<file path="src/rtl/exec_issue_ctrl.sv">
// Issue controller for the execute datapath: queues decoded ops, stalls on RAW
// hazards against in-flight ops, and tags ALU results with their destination.
module exec_issue_ctrl #(
  parameter int DEPTH          = 4,
  parameter int LATENCY        = 2,
  parameter int REGISTER_WIDTH = 32
) (
  input  logic                        clock,
  input  logic                        reset,
  input  logic                        flush,
  input  logic                        in_valid,
  output logic                        in_ready,
  input  logic [6:0]                  in_control,
  input  logic [REGISTER_WIDTH-1:0]   in_src1,
  input  logic [REGISTER_WIDTH-1:0]   in_src2,
  input  logic [REGISTER_WIDTH-1:0]   in_imm,
  input  logic [4:0]                  in_rd,
  input  logic [4:0]                  in_rs1,
  input  logic [4:0]                  in_rs2,
  input  logic [1:0]                  in_rs_used,
  output logic                        enable_ex,
  output logic [6:0]                  control_out,
  output logic [REGISTER_WIDTH-1:0]   src1_out,
  output logic [REGISTER_WIDTH-1:0]   src2_out,
  output logic [REGISTER_WIDTH-1:0]   imm_out,
  input  logic [REGISTER_WIDTH-1:0]   aluout_in,
  input  logic                        carry_in,
  output logic                        res_valid,
  output logic [4:0]                  res_rd,
  output logic [REGISTER_WIDTH-1:0]   res_data,
  output logic                        res_carry,
  output logic [$clog2(DEPTH):0]      count,
  output logic                        busy
);

  localparam int PW = $clog2(DEPTH);
  localparam int CW = $clog2(DEPTH) + 1;
  localparam logic [CW-1:0] DEPTH_C = CW'(DEPTH);

  typedef struct packed {
    logic [6:0]                ctl;
    logic [REGISTER_WIDTH-1:0] src1;
    logic [REGISTER_WIDTH-1:0] src2;
    logic [REGISTER_WIDTH-1:0] imm;
    logic [4:0]                rd;
    logic [4:0]                rs1;
    logic [4:0]                rs2;
    logic [1:0]                rs_used;
  } entry_t;

  entry_t                    mem_q [DEPTH];
  entry_t                    mem_d [DEPTH];
  entry_t                    in_entry;
  entry_t                    head;
  logic [PW-1:0]             wr_ptr_q, wr_ptr_d;
  logic [PW-1:0]             rd_ptr_q, rd_ptr_d;
  logic [CW-1:0]             count_q, count_d;
  logic [LATENCY-1:0]        trk_v_q, trk_v_d;
  logic [4:0]                trk_rd_q [LATENCY];
  logic [4:0]                trk_rd_d [LATENCY];
  logic [6:0]                ctl_last_q, ctl_last_d;
  logic [REGISTER_WIDTH-1:0] src1_last_q, src1_last_d;
  logic [REGISTER_WIDTH-1:0] src2_last_q, src2_last_d;
  logic [REGISTER_WIDTH-1:0] imm_last_q, imm_last_d;
  logic                      empty, blocked, push, issue;

  assign head     = mem_q[rd_ptr_q];
  assign empty    = (count_q == '0);
  assign in_ready = (count_q < DEPTH_C);
  assign push     = in_valid && in_ready && !flush;
  assign issue    = !empty && !blocked && !flush;

  // Register 0 is hardwired, so an in-flight write to it never blocks a reader.
  always_comb begin
    blocked = 1'b0;
    for (int i = 0; i < LATENCY; i++) begin
      if (trk_v_q[i] && (trk_rd_q[i] != 5'd0)) begin
        if (head.rs_used[0] && (head.rs1 == trk_rd_q[i])) blocked = 1'b1;
        if (head.rs_used[1] && (head.rs2 == trk_rd_q[i])) blocked = 1'b1;
      end
    end
  end

  always_comb begin
    in_entry.ctl     = in_control;
    in_entry.src1    = in_src1;
    in_entry.src2    = in_src2;
    in_entry.imm     = in_imm;
    in_entry.rd      = in_rd;
    in_entry.rs1     = in_rs1;
    in_entry.rs2     = in_rs2;
    in_entry.rs_used = in_rs_used;
    mem_d = mem_q;
    if (push) mem_d[wr_ptr_q] = in_entry;
  end

  always_comb begin
    wr_ptr_d = wr_ptr_q;
    rd_ptr_d = rd_ptr_q;
    count_d  = count_q;
    if (flush) begin
      wr_ptr_d = '0;
      rd_ptr_d = '0;
      count_d  = '0;
    end else begin
      if (push)  wr_ptr_d = wr_ptr_q + PW'(1);
      if (issue) rd_ptr_d = rd_ptr_q + PW'(1);
      case ({push, issue})
        2'b10:   count_d = count_q + CW'(1);
        2'b01:   count_d = count_q - CW'(1);
        default: count_d = count_q;
      endcase
    end
  end

  always_comb begin
    trk_v_d     = '0;
    trk_rd_d[0] = 5'd0;
    if (!flush) begin
      trk_v_d[0]  = issue;
      trk_rd_d[0] = issue ? head.rd : 5'd0;
    end
    for (int i = 1; i < LATENCY; i++) begin
      trk_v_d[i]  = flush ? 1'b0 : trk_v_q[i-1];
      trk_rd_d[i] = flush ? 5'd0 : trk_rd_q[i-1];
    end
  end

  always_comb begin
    ctl_last_d  = ctl_last_q;
    src1_last_d = src1_last_q;
    src2_last_d = src2_last_q;
    imm_last_d  = imm_last_q;
    if (issue) begin
      ctl_last_d  = head.ctl;
      src1_last_d = head.src1;
      src2_last_d = head.src2;
      imm_last_d  = head.imm;
    end
  end

  always_ff @(posedge clock or negedge reset) begin
    if (!reset) begin
      wr_ptr_q    <= '0;
      rd_ptr_q    <= '0;
      count_q     <= '0;
      trk_v_q     <= '0;
      for (int i = 0; i < LATENCY; i++) trk_rd_q[i] <= 5'd0;
      ctl_last_q  <= '0;
      src1_last_q <= '0;
      src2_last_q <= '0;
      imm_last_q  <= '0;
    end else begin
      wr_ptr_q    <= wr_ptr_d;
      rd_ptr_q    <= rd_ptr_d;
      count_q     <= count_d;
      trk_v_q     <= trk_v_d;
      for (int i = 0; i < LATENCY; i++) trk_rd_q[i] <= trk_rd_d[i];
      ctl_last_q  <= ctl_last_d;
      src1_last_q <= src1_last_d;
      src2_last_q <= src2_last_d;
      imm_last_q  <= imm_last_d;
    end
  end

  // Queue storage carries only data; validity lives in the count/pointers.
  always_ff @(posedge clock) begin
    mem_q <= mem_d;
  end

  assign enable_ex   = issue;
  assign control_out = issue ? head.ctl  : ctl_last_q;
  assign src1_out    = issue ? head.src1 : src1_last_q;
  assign src2_out    = issue ? head.src2 : src2_last_q;
  assign imm_out     = issue ? head.imm  : imm_last_q;
  assign res_valid   = trk_v_q[LATENCY-1];
  assign res_rd      = trk_rd_q[LATENCY-1];
  assign res_data    = aluout_in;
  assign res_carry   = carry_in;
  assign count       = count_q;
  assign busy        = !empty || (|trk_v_q);

endmodule

</file>
<file path="config.mk">
export PLATFORM = ihp-sg13g2
export DESIGN_NAME = exec_issue_ctrl
export DESIGN_NICKNAME = d
export VERILOG_FILES = /design/src/rtl/exec_issue_ctrl.sv
export SDC_FILE = /design/constraint.sdc
export NUM_CORES = 1
export LEC_CHECK = 0
export BUFFER_PORTS_ARGS = -buffer_cell sg13g2_buf_2
export CAP_MARGIN = 15
export CORE_ASPECT_RATIO = 1.4
export CORE_MARGIN = 24
export CORE_UTILIZATION = 35
export DETAILED_ROUTE_END_ITERATION = 10
export PLACE_DENSITY = 0.53
export SYNTH_ARGS = -nofsm -noshare
export SYNTH_HDL_FRONTEND = slang
export SYNTH_SLANG_ARGS = --single-unit
</file>
<file path="constraint.sdc">
create_clock -name clock -period 3.24 [get_ports clock]
set_input_delay 0.486 -clock clock [delete_from_list [all_inputs] [get_ports clock]]
set_output_delay 0.486 -clock clock [all_outputs]
set_load 0.02 [all_outputs]
</file>
# After elaboration in Yosys (flattened, before gate mapping)
# Index checks and enable logic that the tools add are counted.
# word_totals
regBits	602
in_bits	157
output_inout_bits	148
word_cells	107
# classes
add_sub_neg	4
n_lt_le_gt_ge	4
n_eq_ne	6
n_mux	27
n_bitwise	2
n_reduce_logical	22
# op_table
cell	count
480-bit bitwise mux	1
120-bit 2-to-1 mux	3
120-bit binary-select mux with 2-bit select	1
120-bit demux with 2-bit select	1
32-bit 2-to-1 mux	3
5-bit equality test	4
5-bit 2-to-1 mux	3
1-bit logical AND	11
5-bit nonzero test	2
1-bit 2-to-1 mux	8
2-bit 2-to-1 mux	4
7-bit 2-to-1 mux	1
3-bit >= comparator (second input constant)	2
2-bit NOT with 3-bit output	2
3-bit one-hot mux with 2 select lines	1
2-bit by 1-bit adder with 2-bit output (second input constant)	2
2-bit nonzero test	2
3-bit by 1-bit adder with 3-bit output (second input constant)	1
1-bit zero test	3
3-bit zero test	1
3-bit by 1-bit < comparator with 1-bit output (second input constant)	1
3-bit < comparator (second input constant)	1
3-bit 2-to-1 mux	1
3-bit nonzero test	1
other kinds (5)	5

# Longest topological paths before layout
# Gate-level depths: netlist (run 1).
# depth
ltp_word	18
ltp_mapped	13
depth_no_buf	8

# Worst setup path before layout (run 1)
# No wires, ideal clock.
# synth_path
path_kind	register to output
start	register rd_ptr_q[0]
end	output imm_out[25]
arrival_time_ns	1.579
t_required_ns	2.754
path_slack_ns	1.175
stages_incl_launch_ff	14
cell_sequence	dfrbpq_1 buf_16 buf_16 mux4_1 xnor2_1 and3_1 a22oi_1 nand3_1 buf_8 inv_4 buf_16 buf_16 buf_16 mux2_1
# synth_between
elab_chain_cells	16
elab_cells_between_ends	22
cone_classes	eq/ne: 4; mux: 10; bitwise: 1; reduce/logical: 7
# synth_lines
element	line	text
from (decl)	56	logic [PW-1:0] rd_ptr_q, rd_ptr_d;
from (signal assigned)	155	rd_ptr_q <= rd_ptr_d;
2-bit NOT with 3-bit output (implied by the code) *	67	assign head = mem_q[rd_ptr_q];
120-bit binary-select mux with 2-bit select *	67	
120-bit 2-to-1 mux (implied by the code) * (2 in a row)	67	
5-bit equality test	78	if (head.rs_used[0] && (head.rs1 == trk_rd_q[i])) blocked = 1'b1;
1-bit logical AND	78	
1-bit 2-to-1 mux	78	
1-bit 2-to-1 mux	79	if (head.rs_used[1] && (head.rs2 == trk_rd_q[i])) blocked = 1'b1;
1-bit 2-to-1 mux	77	if (trk_v_q[i] && (trk_rd_q[i] != 5'd0)) begin
1-bit 2-to-1 mux	78	
1-bit 2-to-1 mux	79	
1-bit 2-to-1 mux *	77	
1-bit zero test *	71	assign issue = !empty && !blocked && !flush;
1-bit logical AND * (2 in a row)	71	
named net enable_ex	21	output logic enable_ex,
32-bit 2-to-1 mux *	-	
to (decl)	25	output logic [REGISTER_WIDTH-1:0] imm_out,
# Mark *: on every way through the listed nets, which the timed path passes. The rest lies on a longest branch. The select of a mux whose other input is x is not followed.

# Worst setup path in the final report (run 1)
# layout_path
start	register rd_ptr_q[0]
end	output src1_out[7]
# layout_between
elab_chain_cells	16
elab_cells_between_ends	22
cone_classes	eq/ne: 4; mux: 10; bitwise: 1; reduce/logical: 7
# layout_lines
element	line	text
2-bit NOT with 3-bit output (implied by the code) *	67	
120-bit binary-select mux with 2-bit select *	67	
120-bit 2-to-1 mux (implied by the code) * (2 in a row)	67	
5-bit equality test	78	
1-bit logical AND	78	
1-bit 2-to-1 mux	78	
1-bit 2-to-1 mux	79	
1-bit 2-to-1 mux	77	
1-bit 2-to-1 mux	78	
1-bit 2-to-1 mux	79	
1-bit 2-to-1 mux	77	
1-bit zero test	71	
1-bit logical AND (2 in a row)	71	
32-bit 2-to-1 mux *	-	
to (decl)	23	output logic [REGISTER_WIDTH-1:0] src1_out,
# Mark *: on every way between the ends. The rest lies on a longest branch, timed or not. The select of a mux whose other input is x is not followed.

==> out/qor.csv, run 1 <==
metric,value,unit
p_per_area,470,nW/um2
setup_viol,0,
whs,0.313,ns
max_cap_violations,0,
rrSetupSlack,1.00,ns
first_pass_iters,4,
pwr-share-seq,54.8,%
finalHoldViolCount,0,
cts_buffers,93,
vias,14100,
dpl.hpwl,65900,um
finalCritPeriodShare,90.6,%
clk_pin_slew,0.02,ns
cts_setup_buffers,0,
grt_pass1_vias,16400,
cts_root_buf,buf_16,
power_switching,5.50,mW
crit_fanout,8,
leakagePower,5200,nW
grt_max_degree,17,
postSynthAreaPerCell,30.5,um2
synth_cell_types,32,
tightest_slew,0.853,ns
cp.arrival,2.45,ns
coreArea,134000,um2
synthXorXnorAreaFrac,0.766,%
synthesis.area,47400,um2
tns,0,ns
final_common_cell,dfrbpq_1,
drtIter0Drc,404,
violations,max-fanout violations,
required,2.75,ns
timing.final.crit_period,2.93,ns
drc_errors,0,
synth_ff_type,dfrbpq_1,
worst_setup_path_start_kind,flop,
syn_inst,1553,
fin_ws,0.305,ns
synth_warnings,1,
power_frac_comb,20.6,%
start_util,35.4,%
yosysTopAreaCell,dfrbpq_1,
synth.area.top_cells,"dfrbpq_1, mux2_1, mux4_1, buf_1, buf_16",
hold_path_class,reg -> reg,
grt_use_total,6.62,%
power.total,26.9,mW
diodes,0,
final_cell_mix,"dfrbpq_1, mux2_1, tiehi",
ioPinCount,305,
ys_seq_area_share,62.2,%
utilization,42.8,%
maxSlewViolCount,0,
path_class,reg -> out,
clock_skew,0.00987,ns
relSlewSlack,66.0,%
clock_path_buffers,3,
critPathCaptureType,primary output,
max_freq,0.341,GHz
rows,114,
drive_above_1_share,15.8,%
die_area,174000,um2
antenna_left,0,
syn2layout_area_growth,20.9,%
wire_per_inst,36.7,um
grt_pass1_wl,131000,um
muxShareOfSynthArea,32.0,%
dp_slack,0.403,ns
tapCellCount,0,
power_frac_clock,24.6,%
p_int,21.4,mW
synth_comb_area_leader,multiplexers,
grt_antenna_before_repair,0,
swShare,20.4,%
netlist.area_leader.share,62.2,%
synthSimpleGateAreaFrac,1.12,%
cts_sinks,602,
place_congestion,0.501,
synth_compound_area_share,0.283,%
routed_wl,88200,um
overflow,0,
layout.nets,2554,
irDropWorstVdd,0.00558,V
rsz0062_at_grt,no,
cts_tree,built,
io_buffers,238,
status,"complete, but fails checks",
floorplan.die.width,359,um
ys_ff_latch,602,
cts.htree.levels,4,
vias_per_cell,5.89,
die_h,483,um
clkLatencyLatePin,0.34,ns
drv_fanout,1,
cell type report:
class / count / area (um2)
fill: 7564 / 76500
sequential: 602 / 29500
multi-input combinational: 793 / 16200
clock buffer: 98 / 4450
timing repair buffer: 417 / 3660
tie: 480 / 3480
inverter: 10 / 59.9
power by group through the flow:
stage                     registers (mW)  logic [mW]  clock network [mW]
after floorplan                     14.5        4.25                   0
after global placement              14.8        5.62                   0
after detailed placement            14.8        5.64                   0
after CTS                           14.8        5.69                6.74
after global routing                15.0        6.06                7.01
final                               14.8        5.54                6.64
cell families (layout without fill, tap and decap cells):
group,Yosys count,after routing
AOI/OAI and AO/OA,13,13
xor gates and xnor gates,25,25
buffers and inverters,157,525
DFF,602,602
muxes,703,703
other,1,480
and+or+nand+nor,52,52
flip-flops by register name, indices dropped and copies added (netlist names):
signal       count
count            3
ctl_last_q       7
imm_last_q      32
mem_q          480
rd_ptr_q         2
res_rd           5
src1_last_q     32
src2_last_q     32
trk_rd_q         5
trk_v_q          2
wr_ptr_q         2
metrics by stage:
stage                     std cells  area, um2
final                          2400      57300
after global routing           2400      57300
after CTS                      2400      57300
after detailed placement       2302      52900
after global placement         2302      52900
after floorplan                2032      50900
final timing paths:
path                        startpoint         endpoint  cells past startpoint
min in group asynchronous        reset  src1_last_q[13]                      1
hold / removal              mem_q[187]       mem_q[187]                      1
setup / recovery           rd_ptr_q[0]      src1_out[7]                     12
max in group asynchronous        reset        res_rd[3]                      4
hold reg to reg             mem_q[187]       mem_q[187]                      1
setup reg to reg              count[2]       mem_q[269]                      8
routing by layer:
layer | track usage (%) | routed length (um) | up-vias | part of all wire, %
Metal5 | 0 | 2 | - | 0.0023
Metal4 | 0.0622 | 642 | 2 | 0.73
Metal3 | 11.2 | 41100 | 88 | 47
Metal2 | 15.6 | 46400 | 6522 | 53
Metal1 | - | - | 7524 | -
worst max-delay path, stage by stage, from the launching register on:
cell and delay [ns]:
dfrbpq_2 0.27, buf_4 0.19, mux4_1 0.28, xnor2_1 0.13, and4_1 0.12, a22oi_1 0.08
nand3_1 0.18, inv_4 0.17, buf_8 0.13, buf_8 0.09, buf_2 0.14, mux2_1 0.20
buf_2 0.11
cells in the mapped netlist (all sizes together) (2+ instances only):
| cell type | instances |
|---|---|
| nor4 | 9 |
| mux2 | 583 |
| a21oi | 4 |
| nor2 | 10 |
| xnor2 | 15 |
| mux4 | 120 |
| and2 | 5 |
| nand4 | 2 |
| a22oi | 4 |
| dfrbpq | 602 |
| nand3 | 4 |
| and3 | 4 |
| or4 | 2 |
| nor2b | 5 |
| o21ai | 3 |
| xor2 | 10 |
| nand2 | 6 |
| buf | 147 |
| inv | 10 |
what timing repair did:
action                     CTS  global route
gates resized for setup      2             2
pin swaps                    0             0
cloned                       0             0
setup endpoints to repair    7             8
hold buffers                 0             0
(Power assumes the default switching activity.)
==> run 2: changes to the inputs <==
ABC_AREA = 1   (was not set)
PLACE_DENSITY = 0.52   (was 0.53)
==> run 2 against run 1 <==
Effect of this change: the flow still finishes with violations (max-fanout violations); synthesized cell count grew 79%; wire length rose by 14%; clock-buffer cell count did not move; cell area is 3.0% higher; sequential share of layout area is 1.5 points lower; first-iteration DRC count grew 94%; worst setup slack better by 0.060 ns; maximum frequency increased by 2.1%; critical endpoint is now imm_out[28].
==> out/qor.csv, run 2 <==
metric,value,unit,change
dpl.hpwl,78600,um,was 65900 um
netlist.area_leader.share,60.5,%,was 62.2%
grt_antenna_before_repair,0,,unchanged
syn_inst,2780,,was 1553
yosysTopAreaCell,dfrbpq_1,,unchanged
leakagePower,5240,nW,was 5200 nW
routed_wl,101000,um,was 88200 um
max_cap_violations,0,,unchanged
grt_pass1_wl,152000,um,was 131000 um
rsz0062_at_grt,no,,unchanged
vias_per_cell,5.58,,was 5.89
clock_skew,0.0273,ns,was 0.00987 ns
finalHoldViolCount,0,,unchanged
start_util,35.3,%,was 35.4%
relSlewSlack,68.1,%,was 66.0%
die_h,489,um,was 483 um
path_class,reg -> out,,unchanged
placed_area,54500,um2,was 52900 um2
crit_fanout,7,,was 8
clock_path_buffers,3,,unchanged
first_pass_iters,5,,was 4
crit_path_frequent_cell,nand2_2,,
final_common_cell,nand2_1,,was dfrbpq_1
timing.final.crit_period,2.87,ns,was 2.93 ns
final_cell_mix,"nand2_1, dfrbpq_1, o21ai_1",,"was dfrbpq_1, mux2_1, tiehi"
irDropWorstVdd,0.00947,V,was 0.00558 V
tns,0,ns,unchanged
tightest_slew,0.801,ns,was 0.853 ns
path_cells,"buf_2, buf_1, a21oi_1, o21ai_1, nand2_2, xnor2_1, nor2_1, nand3_1, nand2_1, nand2_2, nand2_2, buf_4, buf_4, buf_1, mux2_1, buf_2",,"was buf_4, mux4_1, xnor2_1, and4_1, a22oi_1, nand3_1, inv_4, buf_8, buf_8, buf_2, mux2_1, buf_2"
synth_cell_types,33,,was 32
wire_per_inst,27.5,um,was 36.7 um
cts_sinks,602,,unchanged
synth_compound_area_share,15.9,%,was 0.283%
maxSlewViolCount,0,,unchanged
ioPinCount,305,,unchanged
tapCellCount,0,,unchanged
postSynthAreaPerCell,17.5,um2,was 30.5 um2
cts-resized-gates,1,,was 2
overflow,0,,unchanged
grt_max_degree,17,,unchanged
p_per_area,484,nW/um2,was 470 nW/um2
cts_setup_buffers,0,,unchanged
ys_seq_area_share,60.5,%,was 62.2%
clk_pin_slew,0.03,ns,was 0.02 ns
coreArea,138000,um2,was 134000 um2
max_freq,0.348,GHz,was 0.341 GHz
drc_errors,0,,unchanged
grt_pass1_vias,21600,,was 16400
critPathCaptureType,primary output,,unchanged
drtIter0Drc,784,,was 404
synthSimpleGateAreaFrac,13.0,%,was 1.12%
cts_buffers,93,,unchanged
synthesis.area,48700,um2,was 47400 um2
finalCritPeriodShare,88.7,%,was 90.6%
power.total,28.6,mW,was 26.9 mW
grt_use_total,7.37,%,was 6.62%
synth.area.top_cells,"dfrbpq_1, nand2_1, o21ai_1, a21oi_1, mux2_1",,"was dfrbpq_1, mux2_1, mux4_1, buf_1, buf_16"
synth_comb_area_leader,compound AO/OA/AOI/OAI gates,,was multiplexers
dp_slack,0.411,ns,was 0.403 ns
drive_above_1_share,11.0,%,was 15.8%
violations,max-fanout violations,,unchanged
ys_ff_latch,602,,unchanged
hold_path_class,reg -> reg,,unchanged
synth_warnings,1,,unchanged
die_area,178000,um2,was 174000 um2
vias,20500,,was 14100
top_register,mem_q,,unchanged
crit_path_top_delay_cell,dfrbpq_2,,was mux4_1
setup_viol,0,,unchanged
fin_area,59000,um2,was 57300 um2
io_buffers,238,,unchanged
status,"complete, but fails checks",,unchanged
clkLatencyLatePin,0.36,ns,was 0.34 ns
crit_family,buffers and inverters,,unchanged
worst_setup_path_start_kind,flop,,unchanged
whs,0.286,ns,was 0.313 ns
drv_fanout,1,,unchanged
wl_metal4,1140,um,was 642 um
wl_metal2,55400,um,was 46400 um
required,2.75,ns,about the same
place_congestion,0.511,,was 0.501
cts_root_buf,buf_16,,unchanged
hold_buffers,0,,unchanged
synth_ff_type,dfrbpq_1,,unchanged
diodes,0,,unchanged
antenna_left,0,,unchanged
cts.htree.levels,4,,unchanged
largest_register_ffs,480,,unchanged
fin_ws,0.365,ns,was 0.305 ns
cts_tree,built,,unchanged
wl_metal3,44400,um,was 41100 um
rows,116,,was 114
max_stage_delay,0.28,ns,about the same
synthXorXnorAreaFrac,0.298,%,was 0.766%
syn2layout_area_growth,21.1,%,was 20.9%
synth.most_common_cell,nand2_1,,was dfrbpq_1
ys_top_cells_by_count,"nand2_1, dfrbpq_1, o21ai_1, a21oi_1, buf_1",,"was dfrbpq_1, mux2_1, mux4_1, buf_1, buf_2"
crit_buf_inv,6,,unchanged
cp.arrival,2.39,ns,was 2.45 ns
muxShareOfSynthArea,3.84,%,was 32.0%
layout.nets,3831,,was 2554
floorplan.die.width,363,um,was 359 um
-- run 2: final timing paths --
check / from / endpoint / slack (ns) / cells after the start
hold reg to reg: mem_q[470] / mem_q[470] / 0.29 / 2
setup / recovery: rd_ptr_q[0] / imm_out[28] / 0.37 / 16
min in group asynchronous: reset / imm_last_q[16] / 0.56 / 1
setup reg to reg: rd_ptr_q[0] / rd_ptr_q[1] / 1.16 / 16
max in group asynchronous: reset / src1_last_q[28] / 1.96 / 4
hold / removal: mem_q[470] / mem_q[470] / 0.29 / 2
-- run 2: report_power, final --
| group | internal [mW] | total (mW) | switching [mW] |
|---|---|---|---|
| sequential | 14.6 | 15.6 | 1.00 |
| clock | 4.39 | 6.67 | 2.27 |
| combinational | 2.60 | 6.26 | 3.66 |
-- run 2: kinds of logic (layout without fill, tap and decap cells) --
kind of cell	count (synthesis)	count (layout)
simple gates	844	844
compound gates	831	831
flops	602	602
xor+xnor	10	10
buf+inv	389	807
other cells	1	480
mux	103	103
-- run 2: final cells by class --
cell class                      count  area (um2)
Sequential cell                   602       29500
Timing Repair Buffer              567        4670
Inverter                          142         809
Clock buffer                       98        4450
Multi-Input combinational cell   1788       16100
Tie cell                          480        3480
Fill cell                        8509       79100
-- run 2: per-layer routing --
layer / GRT usage (%) / share of wire, % / vias to the layer above
Metal3: 12.0 / 44 / 186
Metal4: 0.0237 / 1.1 / 0
Metal5: 0 / 0 / -
Metal2: 18.0 / 55 / 9289
Metal1: - / - / 11100
-- run 2: per-stage QoR --
| stage | utilization (%) | std cells |
|---|---|---|
| 5_1_grt | 42.7 | 3677 |
| 3_5_place_dp | 39.5 | 3579 |
| 2_1_floorplan | - | 3259 |
| 4_1_cts | 42.7 | 3677 |
| 6_report | 42.7 | 3677 |
| 3_3_place_gp | 39.5 | 3579 |
-- run 2: tightest hold or removal path, stage by stage (launching register included) --
cell and delay, ns:
dfrbpq_1 0.17, nand2_1 0.04, o21ai_1 0.04
